The PDK used here is IHP SG13G2 with a modified .lib file: the timing, capacitance and power values were changed, while the .lef, .gds and wire RC files are unchanged. All results below are for the modified .lib, and differ from what the original PDK gives.

--- src/rtl/result_ascii_tx.sv ---
// Signed result to ASCII stream: optional '-', decimal digits MSD first, '#'.
// Sequential divide-by-10 conversion, one character per valid/ready handshake.
module result_ascii_tx #(
  parameter int WIDTH  = 16,
  parameter int DIGITS = 5
) (
  input  logic             clk,
  input  logic             rst,
  input  logic             start,
  input  logic [WIDTH-1:0] result,
  output logic             busy,
  output logic [7:0]       char_out,
  output logic             char_valid,
  input  logic             char_ready,
  output logic             done
);

  localparam int CW = $clog2(DIGITS + 1);
  localparam int BW = $clog2(WIDTH + 1);

  typedef enum logic [2:0] {
    IDLE, DIV, STORE, SIGN, EMIT, TERM, FIN
  } state_t;

  state_t           state;
  logic             neg;
  logic [WIDTH-1:0] quo;
  logic [3:0]       rem;
  logic [BW-1:0]    bcnt;
  logic [CW-1:0]    count;
  logic [3:0]       dbuf [DIGITS];

  logic [4:0]       trial;
  logic [4:0]       diff;
  logic             ge10;
  logic [3:0]       top_dig;
  logic [3:0]       next_dig;
  logic             xfer;

  always_comb begin
    trial    = {rem, quo[WIDTH-1]};
    diff     = trial - 5'd10;
    ge10     = (trial >= 5'd10);
    top_dig  = dbuf[count - 1'b1];
    next_dig = dbuf[count - CW'(2)];
    xfer     = char_valid && char_ready;
  end

  always_ff @(posedge clk) begin
    if (rst) begin
      state      <= IDLE;
      neg        <= 1'b0;
      quo        <= '0;
      rem        <= '0;
      bcnt       <= '0;
      count      <= '0;
      busy       <= 1'b0;
      char_out   <= 8'h00;
      char_valid <= 1'b0;
      done       <= 1'b0;
    end else begin
      unique case (state)
        IDLE: begin
          done <= 1'b0;
          if (start) begin
            neg   <= result[WIDTH-1];
            // two's-complement negate also maps the most-negative value correctly
            quo   <= result[WIDTH-1] ? -result : result;
            rem   <= '0;
            bcnt  <= '0;
            count <= '0;
            busy  <= 1'b1;
            state <= DIV;
          end
        end
        DIV: begin
          quo  <= {quo[WIDTH-2:0], ge10};
          rem  <= ge10 ? diff[3:0] : trial[3:0];
          bcnt <= bcnt + 1'b1;
          if (bcnt == BW'(WIDTH - 1)) state <= STORE;
        end
        STORE: begin
          dbuf[count] <= rem;
          count       <= count + 1'b1;
          rem         <= '0;
          bcnt        <= '0;
          if (quo != '0) begin
            state <= DIV;
          end else if (neg) begin
            state      <= SIGN;
            char_out   <= 8'h2D;
            char_valid <= 1'b1;
          end else begin
            // the digit stored this cycle is the most significant one
            state      <= EMIT;
            char_out   <= 8'h30 + {4'h0, rem};
            char_valid <= 1'b1;
          end
        end
        SIGN: begin
          if (xfer) begin
            state    <= EMIT;
            char_out <= 8'h30 + {4'h0, top_dig};
          end
        end
        EMIT: begin
          if (xfer) begin
            count <= count - 1'b1;
            if (count == CW'(1)) begin
              state    <= TERM;
              char_out <= 8'h23;
            end else begin
              char_out <= 8'h30 + {4'h0, next_dig};
            end
          end
        end
        TERM: begin
          if (xfer) begin
            state      <= FIN;
            char_valid <= 1'b0;
            busy       <= 1'b0;
            done       <= 1'b1;
          end
        end
        FIN: begin
          done  <= 1'b0;
          state <= IDLE;
        end
        default: state <= IDLE;
      endcase
    end
  end

endmodule

--- config.mk ---
export PLATFORM = ihp-sg13g2
export DESIGN_NAME = result_ascii_tx
export DESIGN_NICKNAME = d
export VERILOG_FILES = /design/src/rtl/result_ascii_tx.sv
export SDC_FILE = /design/constraint.sdc
export NUM_CORES = 1
export LEC_CHECK = 0
export BUFFER_PORTS_ARGS = -buffer_cell sg13g2_buf_2
export CAP_MARGIN = 5
export CORE_MARGIN = 22
export CORE_UTILIZATION = 35
export DETAILED_ROUTE_END_ITERATION = 8
export LIB_FILES = /design/modified/sg13g2_stdcell_typ_1p20V_25C.lib
export SYNTH_ARGS = -nofsm -noshare
export SYNTH_HDL_FRONTEND = slang
export SYNTH_SLANG_ARGS = --single-unit
--- constraint.sdc ---
create_clock -name clk -period 2.7 [get_ports clk]
set_input_delay 0.54 -clock clk [delete_from_list [all_inputs] [get_ports clk]]
set_output_delay 0.54 -clock clk [all_outputs]
set_load 0.01 [all_outputs]
--- ihp-sg13g2_excerpts/config.mk ---
# From ihp-sg13g2/config.mk (excerpt)
# A value set with ?= is a default, which the design's own settings replace.
export DONT_USE_CELLS += \
sg13g2_lgcp_1 \
sg13g2_sighold \
sg13g2_slgcp_1 \
sg13g2_dfrbp_2
export CORE_MARGIN ?= 17.5
export PLACE_DENSITY ?= 0.65
export MIN_ROUTING_LAYER    ?= Metal2
export MAX_ROUTING_LAYER    ?= Metal5
--- ihp-sg13g2_excerpts/tech.lef ---
# From ihp-sg13g2/lef/sg13g2_tech.lef (excerpt)
LAYER Metal2
  TYPE ROUTING ;
  DIRECTION VERTICAL ;
  PITCH 0.48 ;
  WIDTH 0.20 ;
END Metal2
LAYER Metal3
  TYPE ROUTING ;
  DIRECTION HORIZONTAL ;
  PITCH 0.42 ;
  WIDTH 0.20 ;
END Metal3
LAYER Metal4
  TYPE ROUTING ;
  DIRECTION VERTICAL ;
  PITCH 0.48 ;
  WIDTH 0.20 ;
END Metal4
LAYER Metal5
  TYPE ROUTING ;
  DIRECTION HORIZONTAL ;
  PITCH 0.42 ;
  WIDTH 0.20 ;
END Metal5
# From ihp-sg13g2/lef/sg13g2_stdcell.lef (excerpt)
SITE CoreSite
  CLASS CORE ;
  SIZE 0.48 BY 3.78 ;
END CoreSite
--- ihp-sg13g2_excerpts/setRC.tcl ---
# From ihp-sg13g2/setRC.tcl (excerpt)
# kohm/um and pF/um, for estimates until the routed wires are extracted.
set_layer_rc -layer Metal2 -resistance 2.53519E-03 -capacitance 1.69121E-04
set_layer_rc -layer Metal3 -resistance 1.54329E-03 -capacitance 1.82832E-04
set_layer_rc -layer Metal4 -resistance 6.31424E-04 -capacitance 1.66454E-04
set_layer_rc -layer Metal5 -resistance 6.84051E-04 -capacitance 8.57431E-05
set_wire_rc -signal -resistance 2.07259E-03 -capacitance 1.73072E-04
set_wire_rc -clock -resistance 2.48603E-03 -capacitance 1.44812E-04
--- ihp-sg13g2_excerpts/modified/cells.lib ---
/* Modified .lib (not the original IHP SG13G2 values) */
/* Excerpt of the modified library that the flow read. Cells: for some kinds of gate, the type with
   the most total area after synthesis of the first run. Some cells of the worst setup path after
   layout of the first run are included. Delay tables are given for some arcs of that path, cut to
   the rows and columns near its slews and loads. The other tables are samples, cut to their first
   index points. Everything else is left out. */
/* /design/modified/sg13g2_stdcell_typ_1p20V_25C.lib (modified) */
library (sg13g2_stdcell_typ_1p20V_25C) {
  delay_model : table_lookup;
  capacitive_load_unit (1,pf);
  leakage_power_unit : "1pW";
  time_unit : "1ns";
  voltage_unit : "1V";
  nom_voltage : 1.2;
  power_lut_template (POWER_7x7ds1) {
    variable_1 : input_transition_time;
    variable_2 : total_output_net_capacitance;
  }
  lu_table_template (TIMING_DELAY_7x7ds1) {
    variable_1 : input_net_transition;
    variable_2 : total_output_net_capacitance;
  }
  power_lut_template (passive_POWER_7x1ds1) {
    variable_1 : input_transition_time;
  }
  cell (sg13g2_a21oi_1) {
    area : 9.072;
    cell_leakage_power : 247.27;
    pin (Y) {
      direction : "output";
      function : "!((A1*A2)+B1)";
      max_capacitance : 0.3;
      timing () {
        related_pin : "A2";
        timing_sense : negative_unate;
        timing_type : combinational;
        cell_rise (TIMING_DELAY_7x7ds1) {
          index_1 ("0.0186, 0.0966");
          index_2 ("0.001, 0.0234");
          values ( \
            "0.0697808, 0.236793", \
            "0.105568, 0.278939" \
          );
        }
      }
      internal_power () {
        related_pin : "B1";
        rise_power (POWER_7x7ds1) {
          index_1 ("0.0186, 0.0966, 0.174");
          index_2 ("0.001, 0.0234");
          values ( \
            "0.0030426, 0.00364966", \
            "0.00296195, 0.00331201", \
            "0.00317088, 0.00320815" \
          );
        }
      }
    }
    pin (A1) {
      direction : "input";
      capacitance : 0.0029235;
    }
    pin (A2) {
      direction : "input";
      capacitance : 0.00295801;
    }
    pin (B1) {
      direction : "input";
      capacitance : 0.00279194;
    }
  }
  cell (sg13g2_and2_1) {
    area : 9.072;
    cell_leakage_power : 218.8;
    pin (X) {
      direction : "output";
      function : "(A*B)";
      max_capacitance : 0.3;
      timing () {
        related_pin : "A";
        timing_sense : positive_unate;
        timing_type : combinational;
        cell_rise (TIMING_DELAY_7x7ds1) {
          index_1 ("0.0186, 0.0966, 0.174");
          index_2 ("0.001, 0.0234, 0.039");
          values ( \
            "0.0643086, 0.13103, 0.173421", \
            "0.0955326, 0.163198, 0.205516", \
            "0.116023, 0.184489, 0.227027" \
          );
        }
      }
    }
    pin (A) {
      direction : "input";
      capacitance : 0.00246628;
    }
    pin (B) {
      direction : "input";
      capacitance : 0.00246004;
    }
  }
  cell (sg13g2_buf_1) {
    area : 7.2576;
    cell_leakage_power : 129.071;
    pin (X) {
      direction : "output";
      function : "A";
      max_capacitance : 0.3;
      timing () {
        related_pin : "A";
        timing_sense : positive_unate;
        timing_type : combinational;
        cell_rise (TIMING_DELAY_7x7ds1) {
          index_1 ("0.0966, 0.174, 0.3294");
          index_2 ("0.0234, 0.039, 0.0648");
          values ( \
            "0.171612, 0.221806, 0.304393", \
            "0.196396, 0.246494, 0.329221", \
            "0.23311, 0.283114, 0.365467" \
          );
        }
      }
    }
    pin (A) {
      direction : "input";
      capacitance : 0.00217285;
    }
  }
  cell (sg13g2_dfrbpq_1) {
    area : 48.9888;
    cell_leakage_power : 694.302;
    pin (Q) {
      direction : "output";
      function : "IQ";
      max_capacitance : 0.3;
      timing () {
        related_pin : "CLK";
        timing_sense : non_unate;
        timing_type : rising_edge;
        cell_rise (TIMING_DELAY_7x7ds1) {
          index_1 ("0.0186, 0.0966");
          index_2 ("0.0234, 0.039");
          values ( \
            "0.292454, 0.349631", \
            "0.342807, 0.400137" \
          );
        }
      }
    }
    pin (CLK) {
      direction : "input";
      capacitance : 0.00188338;
      internal_power () {
        rise_power (passive_POWER_7x1ds1) {
          index_1 ("0.0186, 0.0966, 0.174");
          values ( \
            "0.0123724, 0.0119398, 0.0119693" \
          );
        }
      }
    }
    pin (D) {
      direction : "input";
      capacitance : 0.000965342;
    }
    pin (RESET_B) {
      direction : "input";
      capacitance : 0.00345893;
    }
    ff (IQ,IQN) {
      clear : "RESET_B'";
      clocked_on : "CLK";
      next_state : "D";
    }
  }
  cell (sg13g2_inv_1) {
    area : 5.4432;
    cell_leakage_power : 90.7246;
    pin (Y) {
      direction : "output";
      function : "!(A)";
      max_capacitance : 0.3;
      timing () {
        related_pin : "A";
        timing_sense : negative_unate;
        timing_type : combinational;
        cell_rise (TIMING_DELAY_7x7ds1) {
          index_1 ("0.0186, 0.0966");
          index_2 ("0.001, 0.0234, 0.039");
          values ( \
            "0.0263228, 0.108668, 0.164015", \
            "0.0509868, 0.163045, 0.220598" \
          );
        }
      }
    }
    pin (A) {
      direction : "input";
      capacitance : 0.00212191;
    }
  }
  cell (sg13g2_mux2_1) {
    area : 18.144;
    cell_leakage_power : 298.07;
    pin (X) {
      direction : "output";
      function : "(!S*A0)+(S*A1)";
      max_capacitance : 0.3;
      timing () {
        related_pin : "A0";
        timing_sense : positive_unate;
        timing_type : combinational;
        cell_rise (TIMING_DELAY_7x7ds1) {
          index_1 ("0.0186, 0.0966");
          index_2 ("0.001, 0.0234, 0.039");
          values ( \
            "0.0886492, 0.167891, 0.2177", \
            "0.128499, 0.208114, 0.258031" \
          );
        }
      }
      internal_power () {
        related_pin : "S";
        rise_power (POWER_7x7ds1) {
          index_1 ("0.0186, 0.0966, 0.174");
          index_2 ("0.001, 0.0234, 0.039");
          values ( \
            "0.00707988, 0.00737675, 0.0073982", \
            "0.00700864, 0.00729045, 0.007336", \
            "0.0069843, 0.00721089, 0.00725894" \
          );
        }
      }
    }
    pin (A0) {
      direction : "input";
      capacitance : 0.0020298;
    }
    pin (A1) {
      direction : "input";
      capacitance : 0.00210577;
    }
    pin (S) {
      direction : "input";
      capacitance : 0.00368673;
    }
  }
  cell (sg13g2_nand2_1) {
    area : 7.2576;
    cell_leakage_power : 123.493;
    pin (Y) {
      direction : "output";
      function : "!(A*B)";
      max_capacitance : 0.3;
    }
    pin (A) {
      direction : "input";
      capacitance : 0.00253962;
    }
    pin (B) {
      direction : "input";
      capacitance : 0.00262075;
    }
  }
  cell (sg13g2_nand2b_1) {
    area : 9.072;
    pin (Y) {
      direction : "output";
      function : "!(!A_N*B)";
      max_capacitance : 0.3;
      timing () {
        related_pin : "B";
        timing_sense : negative_unate;
        timing_type : combinational;
        cell_fall (TIMING_DELAY_7x7ds1) {
          index_1 ("0.0966, 0.174");
          index_2 ("0.001, 0.0234");
          values ( \
            "0.0697328, 0.191481", \
            "0.0859855, 0.226667" \
          );
        }
      }
    }
    pin (A_N) {
      direction : "input";
      capacitance : 0.00197312;
    }
    pin (B) {
      direction : "input";
      capacitance : 0.00266233;
    }
  }
  cell (sg13g2_nand3b_1) {
    area : 12.7008;
    pin (Y) {
      direction : "output";
      function : "!(!A_N*B*C)";
      max_capacitance : 0.3;
      timing () {
        related_pin : "C";
        timing_sense : negative_unate;
        timing_type : combinational;
        cell_fall (TIMING_DELAY_7x7ds1) {
          index_1 ("0.0186, 0.0966, 0.174");
          index_2 ("0.001, 0.0234, 0.039");
          values ( \
            "0.0686676, 0.223795, 0.33006", \
            "0.0971527, 0.258724, 0.365559", \
            "0.1162, 0.288452, 0.396678" \
          );
        }
      }
    }
    pin (A_N) {
      direction : "input";
      capacitance : 0.00195585;
    }
    pin (B) {
      direction : "input";
      capacitance : 0.00261632;
    }
    pin (C) {
      direction : "input";
      capacitance : 0.00263106;
    }
  }
  cell (sg13g2_nor2_1) {
    area : 7.2576;
    cell_leakage_power : 87.8989;
    pin (Y) {
      direction : "output";
      function : "!(A+B)";
      max_capacitance : 0.3;
      timing () {
        related_pin : "B";
        timing_sense : negative_unate;
        timing_type : combinational;
        cell_rise (TIMING_DELAY_7x7ds1) {
          index_1 ("0.0186, 0.0966");
          index_2 ("0.001, 0.0234, 0.039");
          values ( \
            "0.0297727, 0.141023, 0.216701", \
            "0.0489874, 0.170678, 0.24644" \
          );
        }
      }
    }
    pin (A) {
      direction : "input";
      capacitance : 0.00301027;
    }
    pin (B) {
      direction : "input";
      capacitance : 0.00288987;
    }
  }
  cell (sg13g2_o21ai_1) {
    area : 9.072;
    cell_leakage_power : 220.354;
    pin (Y) {
      direction : "output";
      function : "!((A1+A2)*B1)";
      max_capacitance : 0.3;
      timing () {
        related_pin : "A1";
        timing_sense : negative_unate;
        timing_type : combinational;
        cell_rise (TIMING_DELAY_7x7ds1) {
          index_1 ("0.0186, 0.0966");
          index_2 ("0.001, 0.0234, 0.039");
          values ( \
            "0.0842203, 0.28177, 0.41704", \
            "0.120139, 0.3226, 0.458227" \
          );
        }
      }
    }
    pin (A1) {
      direction : "input";
      capacitance : 0.00279839;
    }
    pin (A2) {
      direction : "input";
      capacitance : 0.0027727;
    }
    pin (B1) {
      direction : "input";
      capacitance : 0.00266399;
    }
  }
  cell (sg13g2_or2_1) {
    area : 9.072;
    cell_leakage_power : 182.683;
    pin (X) {
      direction : "output";
      function : "(A+B)";
      max_capacitance : 0.3;
      timing () {
        related_pin : "A";
        timing_sense : positive_unate;
        timing_type : combinational;
        cell_rise (TIMING_DELAY_7x7ds1) {
          index_1 ("0.0186, 0.0966");
          index_2 ("0.001, 0.0234");
          values ( \
            "0.0586214, 0.127235", \
            "0.0972716, 0.166429" \
          );
        }
      }
    }
    pin (A) {
      direction : "input";
      capacitance : 0.00170344;
    }
    pin (B) {
      direction : "input";
      capacitance : 0.00158501;
    }
  }
  cell (sg13g2_tiehi) {
    area : 7.2576;
    cell_leakage_power : 63.8727;
    pin (L_HI) {
      direction : "output";
      function : "1";
    }
  }
  cell (sg13g2_xnor2_1) {
    area : 14.5152;
    cell_leakage_power : 216.191;
    pin (Y) {
      direction : "output";
      function : "!(A^B)";
      max_capacitance : 0.3;
      timing () {
        related_pin : "A";
        timing_sense : non_unate;
        timing_type : combinational;
        cell_rise (TIMING_DELAY_7x7ds1) {
          index_1 ("0.0186, 0.0966");
          index_2 ("0.001, 0.0234, 0.039");
          values ( \
            "0.0679951, 0.233019, 0.345434", \
            "0.102422, 0.273229, 0.386099" \
          );
        }
      }
    }
    pin (A) {
      direction : "input";
      capacitance : 0.00567801;
    }
    pin (B) {
      direction : "input";
      capacitance : 0.00513919;
    }
  }
}
Results with the modified .lib:
# Cells and area after synthesis of the first run, for the excerpt's cell types
# synth_cells_by_type
cell,n,area_um2
dfrbpq_1,61,2988.3
mux2_1,30,544.3
a21oi_1,35,317.5
o21ai_1,31,281.2
nor2_1,33,239.5
buf_1,27,196.0
nand2_1,26,188.7
inv_1,18,98.0
and2_1,10,90.7
nand2b_1,9,81.6
or2_1,9,81.6
xnor2_1,5,72.6
nand3b_1,3,38.1
tiehi,1,7.3
types not in the excerpt (22),136,1666.5
total,434,6892.0

# Worst setup path after layout of the first run, arc by arc
# Loads are pin plus wire capacitance. Wire resistance can move a delay away from a plain table lookup.
# layout_path_start
path_type,flip-flop to flip-flop
launch_clk_at_ns,0.3307
# layout_path_arcs
cell,pins,edges,wire_delay_in_ns,in_slew_ns,fanout,load_cap_pF,arc_delay_ns,out_arrival_ns
dfrbpq_1,CLK -> Q,rise -> rise,0.0000,0.0291,5,0.0246,0.3034,0.6341
buf_1,A -> X,rise -> rise,0.0002,0.1395,8,0.0290,0.2033,0.8376
buf_1,A -> X,rise -> rise,0.0002,0.1433,8,0.0288,0.2038,1.0416
nand2b_1,B -> Y,rise -> fall,0.0004,0.1424,2,0.0064,0.1115,1.1535
nor2_1,B -> Y,fall -> rise,0.0000,0.0704,8,0.0350,0.2166,1.3702
buf_1,A -> X,rise -> rise,0.0002,0.2508,8,0.0339,0.2479,1.6183
buf_1,A -> X,rise -> rise,0.0004,0.1661,6,0.0313,0.2191,1.8377
nand3b_1,C -> Y,rise -> fall,0.0002,0.1538,1,0.0050,0.1415,1.9794
a21oi_1,A2 -> Y,fall -> rise,0.0001,0.0883,1,0.0026,0.1143,2.0937
# layout_path_end
arrival_time_ns,2.0937
required_ns,2.8484
slack_ns,0.7547

Results with the modified .lib:
==> summary.md, run 1 <==
| Metric | Value |
|---|---|
| Failing checks | fanout limit |
| Fin. max-slew vios | 0 |
| Critical Path RT | 2850 ps |
| First-pass GRT wire length | 21300 um |
| Post-DRT Antenna Nets | 0 |
| Worst Setup End Kind | register |
| Final WL | 13400 um |
| HP Class | register to register |
| Layout area overhead | 19.0% |
| Tapcells | 0 |
| Fmax | 514 MHz |
| CTS Buf Count | 17 |
| GP Congestion | 0.501 |
| Clock Latency Late Sink | 330 ps |
| Share of cells above drive strength 1 | 9.57% |
| Worst hold slack | 352 ps |
| Htree depth | 4 |
| Final TNS setup | 0 ps |
| Final period utilization | 72.0% |
| Fin util | 43.0% |
| Power, Total | 0.00335 W |
| Critical path type | register to register |
| Core area | 0.0191 mm2 |
| Top FF cell, synth | dfrbpq_1 |
| N_diodes | 0 |
| PD cells | 409 mW/mm2 |
| Filler cells | 1188 |
| Clock root cell | buf_8 |
| DR WL/cell | 25.1 um |
| Layout net count | 552 |
| CTS Buffer Depth | 2 |
| Minimum clock period | 1950 ps |
| Total GRT Usage | 5.48% |
| Hold buffer count at CTS | 0 |
| Worst ir drop on vdd | 0.00674 V |
| Startpoint types | register |
| Vias in the first global route | 3377 |
| Worst slew pin tran | 533 ps |
| Sequential area share after synthesis | 43.4% |
| Synthesized flop and latch total | 61 |
| Sink Count | 61 |
| Grt ovf | 0 |
| Number of placement rows | 36 |
| Post-Syn Area | 0.00689 mm2 |
| Initial core utilization | 36.1% |
| Initial DRC Count | 186 |
| Via count | 3322 |
| Die height | 184 um |
| Clock Skews | 9.21 ps |
| RSZ-0062 raised after global routing | false |
| Die Wd | 184 um |
| CP max FO | 8 |
| Cells after Synth | 434 |
| DP Wirelength | 10300 um |
| # DRC | 0 |
| DRT Pass-1 Iters | 4 |
| Rel. slew slack | 78.8% |
| Lkg Pwr | 816 nW |
| Largest net degree at the start of global routing | 17 |
| Post-CTS Setup Inserts | 0 |
| WP data arrival | 2090 ps |
| Most frequent cells in the layout | dfrbpq_1, tiehi, a21oi_1 |
| Yosys warns | 1 |
| Hold Path Stages | 2 |
| I/O Pins | 31 |
| Syn Area/Cell | 15.9 um2 |
| # setup viols final | 0 |
| Vias/cell | 6.23 |
| Max-Cap Viols | 0 |
| R2R depth | 8 |
| IO buf count | 28 |
| Unique masters post-synth | 36 |
| CTS tree | done |
| Initial antenna violation count | 0 |
| Clock Pin Slew Worst Setup and Hold Paths | 30 ps |
| CTS resizes | 0 |
| Outcome | complete, but fails checks |
| Die ar. | 0.0340 mm2 |
| Max-fanout violation count | 1 |
| Final Hold Viols | 0 |
[where the power goes]
group / internal (W) / switching, W
logic: 0.000266 / 0.000353
clock network: 0.000846 / 0.000297
registers: 0.00153 / 0.0000575
total: 0.00265 / 0.000708
[synth_stat cells, types with 11 or more instances]
cell      count  share of area (%)
nor2b_1      11                1.4
mux2_1       30                7.9
buf_1        27                2.8
nor2_1       33                3.5
o21ai_1      31                4.1
a21oi_1      35                4.6
dfrbpq_1     61                 43
nor4_1       11                1.7
inv_1        18                1.4
a22oi_1      25                3.9
a221oi_1     12                2.5
nand2_1      26                2.7
nor3_1       17                2.2
[cell type report]
type	count	area [um2]	area share [%]
Multi-Input combinational cell	313	3420	41.7
Sequential cell	61	2990	36.4
Clock buffer	17	749	9.14
Timing Repair Buffer	58	472	5.75
Tie cell	63	457	5.58
Inverter	18	98.0	1.19
Clock inverter	3	16.3	0.199
[worst max-delay path: stages, from the launching register on]
cell	delay, ps
dfrbpq_1	300
buf_1	200
buf_1	200
nand2b_1	110
nor2_1	220
buf_1	250
buf_1	220
nand3b_1	140
a21oi_1	110
[cell families (layout without fill, tap and decap cells)]
logic type	count (synthesis)	after routing	synth area share, %
flip-flops	61	61	43.4
other	2	63	0.211
AND/OR/NAND/NOR	160	160	21.5
AO/OA/AOI/OAI	110	110	16.4
multiplexers	33	33	9.56
XOR/XNOR	10	10	2.11
buffers and inverters	58	96	6.82
[routing by layer]
layer   vias up  wire length, um  track usage (%)
Metal5        -                0                0
Metal4        0              372           0.0400
Metal3       63             5910             8.69
Metal2     1521             7080             13.8
Metal1     1738                -                -
[sequential cells by signal, indices dropped and copies added, names as in the netlist]
name and count:
dbuf 20, quo 16, char_out 6, bcnt 5, rem 4, count 3, state 3, busy 1
char_valid 1, done 1, neg 1
[metrics by stage]
| step | cells | setup WS [ps] | area, um2 |
|---|---|---|---|
| global route | 533 | 552 | 8200 |
| finish | 533 | 755 | 8200 |
| global placement | 513 | 858 | 7440 |
| CTS | 533 | 756 | 8200 |
| floorplan | 495 | 1170 | 7340 |
| detailed placement | 513 | 813 | 7440 |
[path summary, 6_finish.rpt]
path / startpoint / endpoint / slack, ps
hold reg to reg: char_out[4] / char_out[4] / 350
hold / removal: char_out[4] / char_out[4] / 350
setup / recovery: state[0] / bcnt[1] / 750
setup reg to reg: state[0] / bcnt[1] / 750
Power figures use the tool's default switching activity.
==> run 2, diff against run 1 <==
--- a/config.mk
+++ b/config.mk
@@ -5,6 +5,7 @@
 export SDC_FILE = /design/constraint.sdc
 export NUM_CORES = 1
 export LEC_CHECK = 0
+export ABC_AREA = 1
 export BUFFER_PORTS_ARGS = -buffer_cell sg13g2_buf_2
 export CAP_MARGIN = 5
 export CORE_MARGIN = 22
==> constraint.sdc (replaced) <==
create_clock -name clk -period 1.9 [get_ports clk]
set_input_delay 0.38 -clock clk [delete_from_list [all_inputs] [get_ports clk]]
set_output_delay 0.38 -clock clk [all_outputs]
set_load 0.01 [all_outputs]
Results with the modified .lib:
==> summary.md, run 2 <==
| Metric | Value |
|---|---|
| DRT Pass-1 Iters | 4 |
| FF+latch area | 0.00299 mm2 |
| DR WL/cell | 20.8 um |
| Failing checks | fanout limit |
| Layout area overhead | 16.3% |
| Final Non-Filler Cells | 578 |
| Largest area contributor in the netlist | dfrbpq_1 |
| Combinational power share | 27.2% |
| # DRC | 0 |
| Cells after Synth | 471 |
| Max-Cap Viols | 0 |
| Layout net count | 597 |
| Worst ir drop on vdd | 0.0107 V |
| Clock Pin Slew Worst Setup and Hold Paths | 40 ps |
| Vias/cell | 5.61 |
| Htree depth | 4 |
| Sequential share of power | 54.2% |
| Outcome | complete, but fails checks |
| Die Wd | 180 um |
| Largest register by flop count | dbuf |
| Post-DRT Antenna Nets | 0 |
| HP Class | primary input to register |
| Tapcells | 0 |
| Biggest regs | dbuf x20, quo x16, char_out x6 |
| Die height | 180 um |
| Share of cells above drive strength 1 | 11.9% |
| Initial DRC Count | 146 |
| Commonest non-fill, non-tap cell in the layout | nor2_1 |
| Initial core utilization | 36.2% |
| Worst hold slack | 185 ps |
| Fmax | 604 MHz |
| Yosys top cell area share | 45.9% |
| N_diodes | 0 |
| Worst slew pin tran | 454 ps |
| CTS Buf Count | 17 |
| Vias in the first global route | 3280 |
| Clock Skews | 3.82 ps |
| Rel. slew slack | 81.9% |
| Final Hold Viols | 0 |
| Core area | 0.0180 mm2 |
| Multi-input logic area | 0.00297 mm2 |
| GP Congestion | 0.515 |
| Via count | 3245 |
| Largest net degree at the start of global routing | 17 |
| Top cells by area, synth | dfrbpq_1, nor2_1, a21oi_1 |
| Lkg Pwr | 772 nW |
| Clock Latency Late Sink | 380 ps |
| DP Wirelength | 9670 um |
| Fin. max-slew vios | 0 |
| Die ar. | 0.0325 mm2 |
| Final TNS setup | 0 ps |
| Synthesized flop and latch total | 61 |
| Max reg flops | 20 |
| Grt ovf | 0 |
| Post-CTS Setup Inserts | 0 |
| Final WL | 12000 um |
| Number of placement rows | 35 |
| PD cells | 657 mW/mm2 |
| Clk pwr share | 18.5% |
| P_int | 0.00367 W |
| CP max FO | 8 |
| I/O Pins | 31 |
| Clock root cell | buf_4 |
| Filler cells | 1138 |
| Critical path type | register to register |
| Post-Syn Area | 0.00651 mm2 |
| Critical Path RT | 2120 ps |
| Sink Count | 61 |
| Net Sw Frac | 26.2% |
| IO buf count | 28 |
| Top-count cell post-synth | nor2_1 |
| Startpoint types | register |
| CTS tree | done |
| Unique masters post-synth | 29 |
| Total GRT Usage | 5.18% |
| Sequential area share after synthesis | 45.9% |
| WP data arrival | 1880 ps |
| # setup viols final | 0 |
| Top FF cell, synth | dfrbpq_1 |
| Worst Setup End Kind | register |
| Dpl cells | 558 |
| RSZ-0062 raised after global routing | false |
| Syn Area/Cell | 13.8 um2 |
| Commonest cells post-synth | nor2_1, dfrbpq_1, a21oi_1, inv_1, nand2_1 |
| Psw | 0.00131 W |
| Yosys warns | 1 |
| CTS Buffer Depth | 2 |
| Minimum clock period | 1660 ps |
| Final period utilization | 87.1% |
| First-pass GRT wire length | 19800 um |
| Hold buffer count at CTS | 0 |
| Max-fanout violation count | 1 |
| Most frequent cells in the layout | nor2_1, dfrbpq_1, tiehi |
| Initial antenna violation count | 0 |
==> run 2: cell types whose count changed in the layout (fill, tap and decap cells not counted), sizes merged, moves of 8 or more <==
cell and change:
a21oi +29, and2 -8, buf -9, inv +41
mux2 -30, nand2 +22, nand2b -9, nor2 +55
nor3 +8, or2 -9, xnor2 +8
==> run 2: cell type report <==
cell class | count | share of cell area [%]
sequential | 61 | 39.5
multi-input combinational | 326 | 39.2
tie | 63 | 6.04
timing repair buffer | 49 | 5.56
clock buffer | 17 | 5.18
inverter | 59 | 4.32
clock inverter | 3 | 0.216
==> run 2: repair_timing <==
action,in CTS,in global routing
gates resized for setup,0,1
endpoints found under the hold margin,0,0
endpoints found under the setup margin,0,1
==> run 2: power groups by stage <==
stage                     combinational (W)  clock, W  sequential, W
after floorplan                     0.00107         0        0.00264
after global placement              0.00132         0        0.00271
after detailed placement            0.00134         0        0.00272
after CTS                           0.00135  0.000945        0.00270
after global routing                0.00153   0.00100        0.00273
final                               0.00136  0.000922        0.00270
==> run 2: worst max-delay path, stage by stage (launching register included) <==
cell and delay, ps:
dfrbpq_1 290, nor2_1 80, inv_1 70, nor2_1 30, inv_1 100, nor2_1 70
inv_1 60, nand2_1 90, nor2_2 160, nor2_2 70, buf_1 160, a22oi_1 130
inv_1 60, nor3_1 90, nor2_1 30
==> run 2: cells by family (layout without fill, tap and decap cells) <==
group	Yosys count	count (layout)	share of synthesized area [%]
XOR/XNOR	13	13	2.90
buffers and inverters	82	128	8.28
AO/OA/AOI/OAI	121	121	18.4
AND/OR/NAND/NOR	192	192	24.3
other	2	63	0.223
flip-flops	61	61	45.9
==> run 2: final timing paths <==
path            start     endpoint  slack [ps]  cells after the start
min               rst  char_out[2]         180                      2
max          state[0]      quo[14]         240                     14
min reg2reg   bcnt[3]      bcnt[3]         360                      2
max reg2reg  state[0]      quo[14]         240                     14
==> run 2: through the flow <==
stage,utilization [%],instance area (um2),setup WS (ps),total power [W]
final,42.1,7570,245,0.00497
after CTS,42.1,7570,224,0.00500
after floorplan,-,6950,449,0.00371
after global placement,39.8,7160,218,0.00404
after detailed placement,39.8,7160,181,0.00407
after global routing,42.1,7570,32.3,0.00526
==> run 2: routing by layer <==
metal / track usage [%] / part of all wire, % / vias to the layer above / wire (um)
Metal1: - / - / 1765 / -
Metal2: 13.3 / 56 / 1406 / 6730
Metal3: 8.01 / 42 / 72 / 5060
Metal4: 0 / 1.9 / 2 / 231
Metal5: 0 / 0.066 / - / 8
==> run 3, diff against run 2 <==
--- a/config.mk
+++ b/config.mk
@@ -11,7 +11,9 @@
 export CORE_MARGIN = 22
 export CORE_UTILIZATION = 35
 export DETAILED_ROUTE_END_ITERATION = 8
+export GPL_TIMING_DRIVEN = 0
 export LIB_FILES = /design/modified/sg13g2_stdcell_typ_1p20V_25C.lib
+export RECOVER_POWER = 25
 export SYNTH_ARGS = -nofsm -noshare
 export SYNTH_HDL_FRONTEND = slang
 export SYNTH_SLANG_ARGS = --single-unit
Results with the modified .lib:
==> summary.md, run 3 (synthesis results as in run 2) <==
| Metric | Value |
|---|---|
| # DRC | 0 |
| Cell area after layout | 0.00769 mm2 |
| N_diodes | 0 |
| Sink Count | 61 |
| CTS Buf Count | 17 |
| Clk pwr share | 18.5% |
| Net Sw Frac | 26.5% |
| Fmax | 580 MHz |
| Sequential share of power | 52.6% |
| Die ar. | 0.0325 mm2 |
| # setup viols final | 0 |
| Grt ovf | 0 |
| Max-Cap Viols | 0 |
| P_int | 0.00371 W |
| Core area | 0.0180 mm2 |
| Final period utilization | 90.7% |
| Minimum clock period | 1720 ps |
| Lkg Pwr | 755 nW |
| Final WL | 12700 um |
| Worst slew pin tran | 455 ps |
| Psw | 0.00134 W |
| CTS Buffer Depth | 2 |
| CP startpoint | state[0] |
| Worst Setup End Kind | register |
| RSZ-0062 raised after global routing | false |
| Post-CTS Setup Inserts | 0 |
| First-pass GRT wire length | 20300 um |
| Layout area overhead | 18.2% |
| Share of cells above drive strength 1 | 10.5% |
| Hold Crit Endpoint | quo[15] |
| Critical Path RT | 2120 ps |
| Largest register by flop count | dbuf |
| DR WL/cell | 21.4 um |
| Post-place instance area | 0.00730 mm2 |
| Rel. slew slack | 81.8% |
| Die Wd | 180 um |
| Fin util | 42.8% |
| Final TNS setup | 0 ps |
| Number of placement rows | 35 |
| Clock Skews | 7.53 ps |
| Initial core utilization | 36.2% |
| Critical path type | register to register |
| Commonest non-fill, non-tap cell in the layout | nor2_1 |
| Failing checks | fanout limit |
| CTS tree | done |
| Most frequent cells in the layout | nor2_1, dfrbpq_1, tiehi |
| Biggest regs | dbuf x20, quo x16, char_out x6 |
| DP Wirelength | 10000 um |
| Dpl cells | 573 |
| Outcome | complete, but fails checks |
| Vias in the first global route | 3276 |
| DRT Pass-1 Iters | 4 |
| Largest net degree at the start of global routing | 17 |
| PD cells | 656 mW/mm2 |
| Via count | 3330 |
| Initial antenna violation count | 0 |
| R2R depth | 13 |
| IO buf count | 27 |
| Worst hold slack | 273 ps |
| Startpoint types | register |
| Clock Pin Slew Worst Setup and Hold Paths | 40 ps |
| CP max FO | 8 |
| Worst ir drop on vdd | 0.0133 V |
| Vias/cell | 5.62 |
| HP Class | primary input to register |
| Combinational power share | 28.9% |
| Initial DRC Count | 148 |
| Max-fanout violation count | 1 |
| GP Congestion | 0.514 |
| Fin. max-slew vios | 0 |
| R2r startpoint | state[0] |
| Post-DRT Antenna Nets | 0 |
| Final Non-Filler Cells | 593 |
| Htree depth | 4 |
| Clock Latency Late Sink | 380 ps |
| Layout net count | 612 |
| Hold buffer count at CTS | 0 |
| WP data arrival | 1950 ps |
| Tapcells | 0 |
| Hold wc startpoint | rst |
| I/O Pins | 31 |
| Final Hold Viols | 0 |
| R2R Setup Slk | 180 ps |
| Hold Path Stages | 3 |
| Die height | 180 um |
| R2r endpoint | quo[7] |
| Clock root cell | buf_4 |
| Max reg flops | 20 |
| Total GRT Usage | 5.39% |
| CTS resizes | 0 |
-- run 3: worst max-delay path: stages, from the launching register on --
cell,delay [ps]
dfrbpq_1,310
nor2_2,70
inv_1,70
nor2_1,30
inv_1,80
nor2_1,70
inv_1,60
nand2_1,90
nor2_2,170
nor2_2,100
buf_8,110
buf_2,120
a221oi_1,220
nor2_1,50
-- run 3: routing by layer --
metal	wire length (um)	track usage (%)	part of all wire [%]	up-vias
Metal1	-	-	-	1799
Metal5	0	0	0	-
Metal3	5300	8.12	42	58
Metal2	7090	14.1	56	1473
Metal4	282	0	2.2	0
-- run 3: per-stage QoR --
| stage | power [W] | setup WS, ps |
|---|---|---|
| 4_1_cts | 0.00507 | 105 |
| 3_5_place_dp | 0.00413 | 123 |
| 5_1_grt | 0.00534 | 1.84 |
| 6_report | 0.00505 | 176 |
| 3_3_place_gp | 0.00404 | 192 |
| 2_1_floorplan | 0.00371 | 449 |
-- run 3: power groups by stage --
stage,combinational [W],sequential (W),clock (W)
after global placement,0.00137,0.00267,0
after floorplan,0.00107,0.00264,0
final,0.00146,0.00266,0.000934
after global routing,0.00164,0.00269,0.00101
after CTS,0.00146,0.00266,0.000951
after detailed placement,0.00145,0.00268,0
-- run 3: worst max path at each step --
stage,endpoint,slack (ps),cells after the start
detailed placement,quo[9],120,13
floorplan,quo[15],450,9
global route,quo[7],2,13
global placement,quo[15],190,10
CTS,quo[9],110,13
finish,quo[7],180,13
-- run 3: cell type report --
type,instances,area [um2]
Fill cell,1178,10300
Sequential cell,61,2990
Buffer,23,212
Clock buffer,17,392
Inverter,59,327
Tie cell,63,457
Clock inverter,3,16.3
Timing Repair Buffer,41,332
Multi-Input combinational cell,326,2970
